$ cat config.mk
export PLATFORM = ihp-sg13g2
export DESIGN_NAME = snes_poller
export DESIGN_NICKNAME = d
export VERILOG_FILES = /design/src/rtl/snes_poller.sv
export SDC_FILE = /design/constraint.sdc
export NUM_CORES = 1
export LEC_CHECK = 0
export BUFFER_PORTS_ARGS = -buffer_cell sg13g2_buf_4
export CAP_MARGIN = 20
export CORE_UTILIZATION = 59
export CTS_CLUSTER_SIZE = 8
export DETAILED_ROUTE_END_ITERATION = 16
export MAX_ROUTING_LAYER = Metal4
export PLACE_DENSITY = 0.8
export SLEW_MARGIN = 10
export SYNTH_ARGS = -nofsm -noshare
export SYNTH_HDL_FRONTEND = slang
export SYNTH_SLANG_ARGS = --single-unit
$ cat constraint.sdc
create_clock -name clk -period 1.6 [get_ports clk]
set_clock_uncertainty 0.1 [all_clocks]
set_input_delay 0.08 -clock clk [delete_from_list [all_inputs] [get_ports clk]]
set_output_delay 0.08 -clock clk [all_outputs]
set_load 0.02 [all_outputs]
$ cat src/rtl/snes_poller.sv
// snes_poller: polls two SNES pads over a shared latch/clock bus at a fixed
// frame rate and publishes active-high 12-bit button words.
//   clk, reset_n          : system clock, asynchronous active-low reset
//   enable                : periodic polling on; dropping it lets the current frame finish
//   pad1_data, pad2_data  : asynchronous serial data from the pads (0 = pressed)
//   pad_latch, pad_clk    : shared latch (idle low) and serial clock (idle high)
//   p1data, p2data        : button words, bit0 = first serial bit (B) .. bit11 = R
//   valid                 : 1-cycle pulse when p1data/p2data update
//   busy                  : high while a frame is latching or shifting
module snes_poller #(
    parameter int unsigned HALF_CYC    = 144,
    parameter int unsigned POLL_PERIOD = 400000,
    parameter int unsigned NBITS       = 16
) (
    input  logic        clk,
    input  logic        reset_n,
    input  logic        enable,
    input  logic        pad1_data,
    input  logic        pad2_data,
    output logic        pad_latch,
    output logic        pad_clk,
    output logic [11:0] p1data,
    output logic [11:0] p2data,
    output logic        valid,
    output logic        busy
);

    localparam int unsigned DW = 12;
    localparam int unsigned CW = $clog2(2 * HALF_CYC);
    localparam int unsigned TW = $clog2(POLL_PERIOD);
    localparam int unsigned BW = $clog2(NBITS);

    localparam logic [1:0] S_IDLE  = 2'd0;
    localparam logic [1:0] S_LATCH = 2'd1;
    localparam logic [1:0] S_SHIFT = 2'd2;
    localparam logic [1:0] S_DONE  = 2'd3;

    logic [1:0]    state_q, state_d;
    logic [CW-1:0] cnt_q, cnt_d;
    logic [BW-1:0] bit_q, bit_d;
    logic [TW-1:0] timer_q, timer_d;
    logic [1:0]    s1_q, s2_q;
    logic [DW-1:0] sh1_q, sh1_d, sh2_q, sh2_d;
    logic [DW-1:0] p1_q, p1_d, p2_q, p2_d;
    logic          latch_q, latch_d, pclk_q, pclk_d;
    logic          valid_q, valid_d, busy_q, busy_d;
    logic          sample;

    // Two-flop synchronizers; idle value 1 means "not pressed"
    always_ff @(posedge clk or negedge reset_n) begin
        if (!reset_n) begin
            s1_q <= 2'b11;
            s2_q <= 2'b11;
        end else begin
            s1_q <= {s1_q[0], pad1_data};
            s2_q <= {s2_q[0], pad2_data};
        end
    end

    // Frame-rate timer, parked at 0 while polling is disabled
    always_comb begin
        timer_d = timer_q;
        if (!enable) begin
            timer_d = '0;
        end else if (timer_q == TW'(POLL_PERIOD - 1)) begin
            timer_d = '0;
        end else begin
            timer_d = timer_q + TW'(1);
        end
    end

    // Next-state, sampling and registered-output logic
    always_comb begin
        state_d = state_q;
        cnt_d   = cnt_q;
        bit_d   = bit_q;
        sh1_d   = sh1_q;
        sh2_d   = sh2_q;
        p1_d    = p1_q;
        p2_d    = p2_q;
        sample  = 1'b0;

        case (state_q)
            S_IDLE: begin
                // A timer wrap during a frame is ignored: only a zero seen here starts one
                if (enable && timer_q == '0) begin
                    state_d = S_LATCH;
                    cnt_d   = '0;
                    bit_d   = '0;
                    sh1_d   = '0;
                    sh2_d   = '0;
                end
            end
            S_LATCH: begin
                if (cnt_q == CW'(2 * HALF_CYC - 1)) begin
                    sample  = 1'b1;
                    state_d = S_SHIFT;
                    cnt_d   = '0;
                    bit_d   = BW'(1);
                end else begin
                    cnt_d = cnt_q + CW'(1);
                end
            end
            S_SHIFT: begin
                // Bit k is taken at the end of pulse k, after the pad has
                // shifted on that pulse's rising edge and the synchronizer settled
                if (cnt_q == CW'(2 * HALF_CYC - 1)) begin
                    sample = 1'b1;
                    cnt_d  = '0;
                    if (bit_q == BW'(NBITS - 1)) begin
                        state_d = S_DONE;
                    end else begin
                        bit_d = bit_q + BW'(1);
                    end
                end else begin
                    cnt_d = cnt_q + CW'(1);
                end
            end
            default: begin
                state_d = S_IDLE;
            end
        endcase

        // Inverted store; bits past the word width are dropped
        if (sample) begin
            for (int i = 0; i < int'(DW); i++) begin
                if (bit_q == BW'(i)) begin
                    sh1_d[i] = ~s1_q[1];
                    sh2_d[i] = ~s2_q[1];
                end
            end
        end

        // Publish both words together as DONE is entered
        if (state_q != S_DONE && state_d == S_DONE) begin
            p1_d = sh1_d;
            p2_d = sh2_d;
        end

        latch_d = (state_d == S_LATCH);
        pclk_d  = !(state_d == S_SHIFT && cnt_d < CW'(HALF_CYC));
        busy_d  = (state_d == S_LATCH) || (state_d == S_SHIFT);
        valid_d = (state_d == S_DONE);
    end

    // State and output registers
    always_ff @(posedge clk or negedge reset_n) begin
        if (!reset_n) begin
            state_q <= S_IDLE;
            cnt_q   <= '0;
            bit_q   <= '0;
            timer_q <= '0;
            sh1_q   <= '0;
            sh2_q   <= '0;
            p1_q    <= '0;
            p2_q    <= '0;
            latch_q <= 1'b0;
            pclk_q  <= 1'b1;
            valid_q <= 1'b0;
            busy_q  <= 1'b0;
        end else begin
            state_q <= state_d;
            cnt_q   <= cnt_d;
            bit_q   <= bit_d;
            timer_q <= timer_d;
            sh1_q   <= sh1_d;
            sh2_q   <= sh2_d;
            p1_q    <= p1_d;
            p2_q    <= p2_d;
            latch_q <= latch_d;
            pclk_q  <= pclk_d;
            valid_q <= valid_d;
            busy_q  <= busy_d;
        end
    end

    assign pad_latch = latch_q;
    assign pad_clk   = pclk_q;
    assign p1data    = p1_q;
    assign p2data    = p2_q;
    assign valid     = valid_q;
    assign busy      = busy_q;

endmodule

==> flow_summary.ini, run 1 <==
[critical_path]
setup.worst_path.class = flop to flop
required_ns = 1.72
crit_path_top_delay_cell = nand4_1
cp_max_fo = 5
crit_arrival_ns = 1.65
slowest_delay_ns = 0.26
cp_top_family = simple AND/OR/NAND/NOR gates
worst_setup_path_start_kind = flop
path_cells = and4_1, and3_1, nand4_1, nor2_1, mux2_1
cp-end-kind = flop
cp_num_buf_inv = 0

[cts]
clkSlewWorstSetupHoldPaths_ns = 0.04
cts_tree = built
cts_root_buffer = buf_4
numCtsBuffers = 17
cts.sinks = 90
insertion_delay_ns = 0.34
clk_path_buf_depth = 2
h-tree-depth = 4

[run]
drv_cap = 0

[floorplanning]
die_area_um2 = 21600
num_io_pins = 33
num_rows = 29
die_height_um = 147
dieWidth_um = 147
start_util_pct = 60.7
nWellTaps = 0
core-area_um2 = 12200

[grt]
globalRouteOverflowTotal = 0
grt_antenna_before_repair = 0
grt_start_max_net_pins = 17
top_usage_layer = Metal2
grtUsageTotal_pct = 10.1
grt_pass1_vias = 2824
grt_use_metal4_pct = 0.107
metal2_usage_pct = 19.8
metal3_usage_pct = 10.3
grt_pass1_wl_um = 17700

[synthesis]
ys_warn_count = 1
ys_types = 28
synth_area_leaders = dfrbpq_1 60%, mux2_1 9.8%, and2_1 4.3%
synth-compound-area-share_pct = 3.85
synthSimpleGateAreaFrac_pct = 19.0
synth_area_um2 = 7400
synth.largest_area_cell = dfrbpq_1
muxShareOfSynthArea_pct = 9.80
synth_cells = 361
avgSynthCellArea_um2 = 20.5
yosys.area.top_type_share_pct = 59.5
synth_xor_area_share_pct = 4.31
ys.flop_type = dfrbpq_1
ys_ff_latch = 90
synth_fp_nets = 366
synth-seq-area-share_pct = 59.5
synth_comb_area_leader = simple AND/OR/NAND/NOR gates

[status]
status = complete, but fails checks
violations = max-fanout violations

[place]
port_buffers = 32
dp_cells = 417
hpwl_um = 8150
routabilityCongestion = 0.552
placed_cell_area_um2 = 8040

[sta]
max_slew_margin_pct = 85.7
finalHoldWorstSlack_ns = 0.0914
grt_setup_unrepaired = no
tightest_slew_ns = 0.358
fmax_mhz = 653
setup_viol = 0
slew_violations = 0
hold_viol = 0
layout_worst_path_cycle_share_pct = 95.7
period_needed_ns = 1.53
tns_ns = 0
fanout_violations = 1

[power_and_ir_drop]
internal_power_mw = 3.77
p_sw_mw = 0.588
power_frac_seq_pct = 68.5
clockPowerShare_pct = 29.9
combinationalPowerShare_pct = 1.6
swShare_pct = 13.5
peakVddDrop_uv = 7470
p_total_mw = 4.36
p_leak_nw = 295
p_per_area_nw_per_um2 = 510

[final_layout]
drive_gt1_share_pct = 13.5
fin_nets = 445
final_cell_area_um2 = 8540
layout_commonest_cell = dfrbpq_1
syn_to_final_growth_pct = 15.4
mostFrequentLayoutCells = 90 x dfrbpq_1, 40 x mux2_1, 35 x and2_1
fin_cells = 444
antennaDiodeCount = 0

[route]
final_antenna_net_count = 0
drtPass1Iterations = 4
vias_per_cell = 6.25
drtIter0Drc = 182
vias = 2775
wirelength_um = 10700
drc_errors = 0
routedWlPerCell_um = 24.1

[min_path]
hp-class = flop to flop
-- state kept, by name (all words and copies together), names as in the netlist, 4 cells and up --
name	count
p1data	12
cnt_q	9
sh2_q	12
p2data	12
sh1_q	12
bit_q	4
timer_q	19
-- routing by layer --
metal | vias to the layer above | part of all wire, % | wire length (um)
Metal5 | - | 0 | 0
Metal4 | 0 | 2.5 | 267
Metal3 | 49 | 41 | 4410
Metal2 | 1248 | 56 | 6040
Metal1 | 1478 | - | -
-- Yosys cell counts (3+ instances only) --
| cell | number |
|---|---|
| dfrbpq_1 | 90 |
| mux2_1 | 40 |
| and2_1 | 35 |
| nor2_1 | 26 |
| nand3_1 | 18 |
| nand2_1 | 17 |
| o21ai_1 | 17 |
| inv_1 | 16 |
| nand4_1 | 14 |
| xor2_1 | 12 |
| xnor2_1 | 10 |
| nand2b_1 | 9 |
| and3_1 | 6 |
| nor3_1 | 6 |
| or2_1 | 6 |
| a21oi_1 | 5 |
| buf_4 | 5 |
| a22oi_1 | 4 |
| and4_1 | 4 |
| nor2b_1 | 4 |
| nor4_1 | 4 |
| buf_1 | 3 |
| buf_8 | 3 |
-- cells by family after synthesis --
logic type	Yosys count
XOR/XNOR	22
multiplexers	40
AO/OA/AOI/OAI	29
flip-flops	90
AND/OR/NAND/NOR	152
buffers and inverters	28
-- area by class of cell --
| class | instances | area (um2) |
|---|---|---|
| Inverter | 16 | 87.1 |
| Fill cell | 518 | 3670 |
| Clock buffer | 17 | 392 |
| Clock inverter | 6 | 32.7 |
| Timing Repair Buffer | 72 | 875 |
| Sequential cell | 90 | 4410 |
| Multi-Input combinational cell | 243 | 2750 |
-- power groups by stage --
| stage | clock, mW | sequential (mW) | combinational (mW) |
|---|---|---|---|
| 2_1_floorplan | 0 | 3.02 | 0.0165 |
| 3_3_place_gp | 0 | 3.02 | 0.0608 |
| 3_5_place_dp | 0 | 3.02 | 0.0619 |
| 4_1_cts | 1.33 | 2.98 | 0.0682 |
| 5_1_grt | 1.43 | 2.98 | 0.0742 |
| 6_report | 1.30 | 2.99 | 0.0676 |
-- worst paths after layout --
kind	startpoint	end	slack [ns]	depth (start not counted)
min in group asynchronous	reset_n	timer_q[2]	0.23	2
max in group asynchronous	reset_n	p1data[3]	0.68	5
setup / recovery	cnt_q[1]	sh2_q[1]	0.07	5
setup reg to reg	cnt_q[1]	sh2_q[1]	0.07	5
hold reg to reg	s2_q[0]	s2_q[1]	0.09	0
hold / removal	s2_q[0]	s2_q[1]	0.09	0
-- through the flow --
stage	utilization (%)	setup WS, ns
6_report	70.0	0.0681
5_1_grt	70.0	0.00249
4_1_cts	69.9	0.0754
3_5_place_dp	65.9	0.0836
3_3_place_gp	65.9	0.151
2_1_floorplan	-	0.163
-- repair_timing --
item                                    CTS  global route
gates resized for setup                   0             2
hold buffers                              4             0
hold endpoints to repair                 15             0
endpoints found under the setup margin    0             9
setup buffers                             0             0
Power figures use the tool's default switching activity.
==> inputs of run 2 (changes only) <==
- ABC_AREA: unset -> 1
- CORE_UTILIZATION: 59 -> 58
- PLACE_DENSITY: 0.8 -> 0.81
- REMOVE_ABC_BUFFERS: unset -> 1
==> run 2 against run 1 <==
  * The run still ends with max-fanout violations unresolved
  * Largest power group unchanged
  * Highest routed layer unchanged
  * Worst hold slack improved by 0.0081 ns
  * Wire length increased by 5.4%
  * Utilization increased by 3.6 points
  * Critical path type unchanged
==> flow_summary.ini, run 2 <==
[final_layout]
largest_reg_flops = 19
largest_register = timer_q
antennaDiodeCount = 0
final_cell_area_um2 = 8480
layout_commonest_cell = dfrbpq_1
drive_gt1_share_pct = 20.6
syn_to_final_growth_pct = 21.8
mostFrequentLayoutCells = 84 x dfrbpq_1, 56 x buf_1, 50 x inv_1
fin_nets = 491
post-route-util_pct = 73.6

[grt]
grt_antenna_before_repair = 0
grt_pass1_wl_um = 18500
globalRouteOverflowTotal = 0
grt_pass1_vias = 3002
grtUsageTotal_pct = 10.6
grt_start_max_net_pins = 17

[route]
drc_errors = 0
vias = 2996
wirelength_um = 11300
final_antenna_net_count = 0
routedWlPerCell_um = 23.1
vias_per_cell = 6.11
drtIter0Drc = 208
drtPass1Iterations = 4

[synthesis]
synth-seq-area-share_pct = 63.3
synth_xor_area_share_pct = 0
ys_warn_count = 1
muxShareOfSynthArea_pct = 6.25
synth_cells = 373
synth_area_um2 = 6960
ys_types = 24
synth-compound-area-share_pct = 6.25
synth_area_leaders = dfrbpq_1 63%, mux2_1 6.3%, nor2_1 4.6%
synth_comb_area_leader = simple AND/OR/NAND/NOR gates
yosys.area.top_type_share_pct = 63.3
ys.flop_type = dfrbpq_1
synth.most_common_cell = dfrbpq_1
ys_ff_latch = 90
avgSynthCellArea_um2 = 18.7
synthSimpleGateAreaFrac_pct = 19.4
synth.largest_area_cell = dfrbpq_1
synth_commonest_cells = 90 x dfrbpq_1, 49 x inv_1, 44 x nor2_1

[critical_path]
worst_setup_path_start_kind = flop
worstSetupEndpoint = p1data[2]
worst-r2r-cell-count = 12
setup.worst_path.class = flop to flop
r2r_start = cnt_q[0]
cp_max_fo = 4
cp-end-kind = flop
crit_arrival_ns = 1.67
timing.rr.end = p1data[2]
required_ns = 1.72
critPathLaunch = cnt_q[0]
r2r_slack_ns = 0.04

[sta]
setup_viol = 0
fmax_mhz = 643
fanout_violations = 1
hold_viol = 0
grt_setup_unrepaired = yes
tns_ns = 0
tightest_slew_ns = 0.257
max_slew_margin_pct = 89.8
slew_violations = 0
layout_worst_path_cycle_share_pct = 97.3
period_needed_ns = 1.56
finalHoldWorstSlack_ns = 0.0995

[floorplanning]
die_height_um = 145
core-area_um2 = 11500
die_area_um2 = 20900
start_util_pct = 60.4
dieWidth_um = 145
num_io_pins = 33
num_rows = 28
nWellTaps = 0

[power_and_ir_drop]
p_per_area_nw_per_um2 = 670
p_leak_nw = 252
internal_power_mw = 4.61
p_sw_mw = 1.07
combinationalPowerShare_pct = 11.6
swShare_pct = 18.8
peakVddDrop_uv = 5960
power_frac_seq_pct = 65.3
p_total_mw = 5.68
clockPowerShare_pct = 23.1

[cts]
numCtsBuffers = 17
cts_root_buffer = buf_4
cts_tree = built
cts.sinks = 90
h-tree-depth = 4
insertion_delay_ns = 0.34
clk_path_buf_depth = 2
clkSlewWorstSetupHoldPaths_ns = 0.03

[status]
status = complete, but fails checks
violations = max-fanout violations

[place]
placed_cell_area_um2 = 7760
hpwl_um = 8050
port_buffers = 32
routabilityCongestion = 0.580

[run]
drv_cap = 0

[min_path]
hp-class = flop to flop
[run 2: cell count changes in the layout (fill, tap and decap cells not counted), sizes merged, moves of 13 or more]
cell   previous run  this run
nand3            18        31
o21ai            17        35
nand2            17        34
buf              85       116
inv              22        55
and2             35         1
mux2             40        24
nor3              8        27
nor2             26        44
[run 2: timing repair]
action | 4_1_cts | 5_1_grt
endpoints found under the hold margin | 13 | 0
pin swaps | 1 | 8
endpoints found under the setup margin | 8 | 51
setup buffers | 1 | 18
hold buffers | 4 | 0
gates resized for setup | 2 | 31
[run 2: cell families (layout without fill, tap and decap cells)]
group                  count (synthesis)  count (layout)
AO/OA/AOI/OAI                         46              46
buffers and inverters                 58             175
flip-flops                            90              90
multiplexers                          24              24
AND/OR/NAND/NOR                      155             155
[run 2: per-layer routing]
layer	share of wire (%)	GRT usage, %	vias to the layer above	wire [um]
Metal1	-	-	1554	-
Metal2	55	20.1	1363	6230
Metal3	42	11.4	79	4760
Metal4	2.7	0	0	301
Metal5	0	-	-	0
[run 2: power groups by stage]
stage	Clock, mW	Sequential (mW)	Combinational (mW)
final	1.31	3.71	0.660
after global routing	1.43	3.73	0.743
after CTS	1.33	3.70	0.610
after detailed placement	0	3.72	0.593
after global placement	0	3.72	0.564
after floorplan	0	3.71	0.369
[run 2: layout make-up]
type,instances,area (um2)
Timing Repair Buffer,103,1070
Inverter,49,276
Clock buffer,17,392
Fill cell,469,3050
Sequential cell,90,4420
Clock inverter,6,32.7
Multi-Input combinational cell,225,2290
[run 2: worst min-delay path by stage]
stage               startpoint  endpoint  slack, ns  cells after the start
floorplan            pad1_data   s1_q[0]       0.03                      1
global placement       s2_q[0]   s2_q[1]       0.08                      0
detailed placement     s1_q[0]   s1_q[1]       0.09                      0
CTS                    s1_q[0]   s1_q[1]        0.1                      0
global route           s2_q[0]   s2_q[1]       0.11                      0
finish                 s2_q[0]   s2_q[1]        0.1                      0
[run 2: metrics by stage]
stage	cells	setup slack, ns
3_3_place_gp	444	0.0272
3_5_place_dp	444	-0.0235
5_1_grt	490	-0.102
4_1_cts	472	-0.0417
6_report	490	0.0438
2_1_floorplan	364	-0.466
[run 2: critical path, stage by stage, from the launching register on]
cell	delay, ns
dfrbpq_2	0.19
nand2_2	0.06
nor2_2	0.06
nand2_2	0.06
nor2_2	0.07
nand3_1	0.12
nor2_2	0.10
inv_2	0.07
nor3_2	0.13
buf_2	0.12
nand2_2	0.07
o21ai_1	0.15
mux2_1	0.13
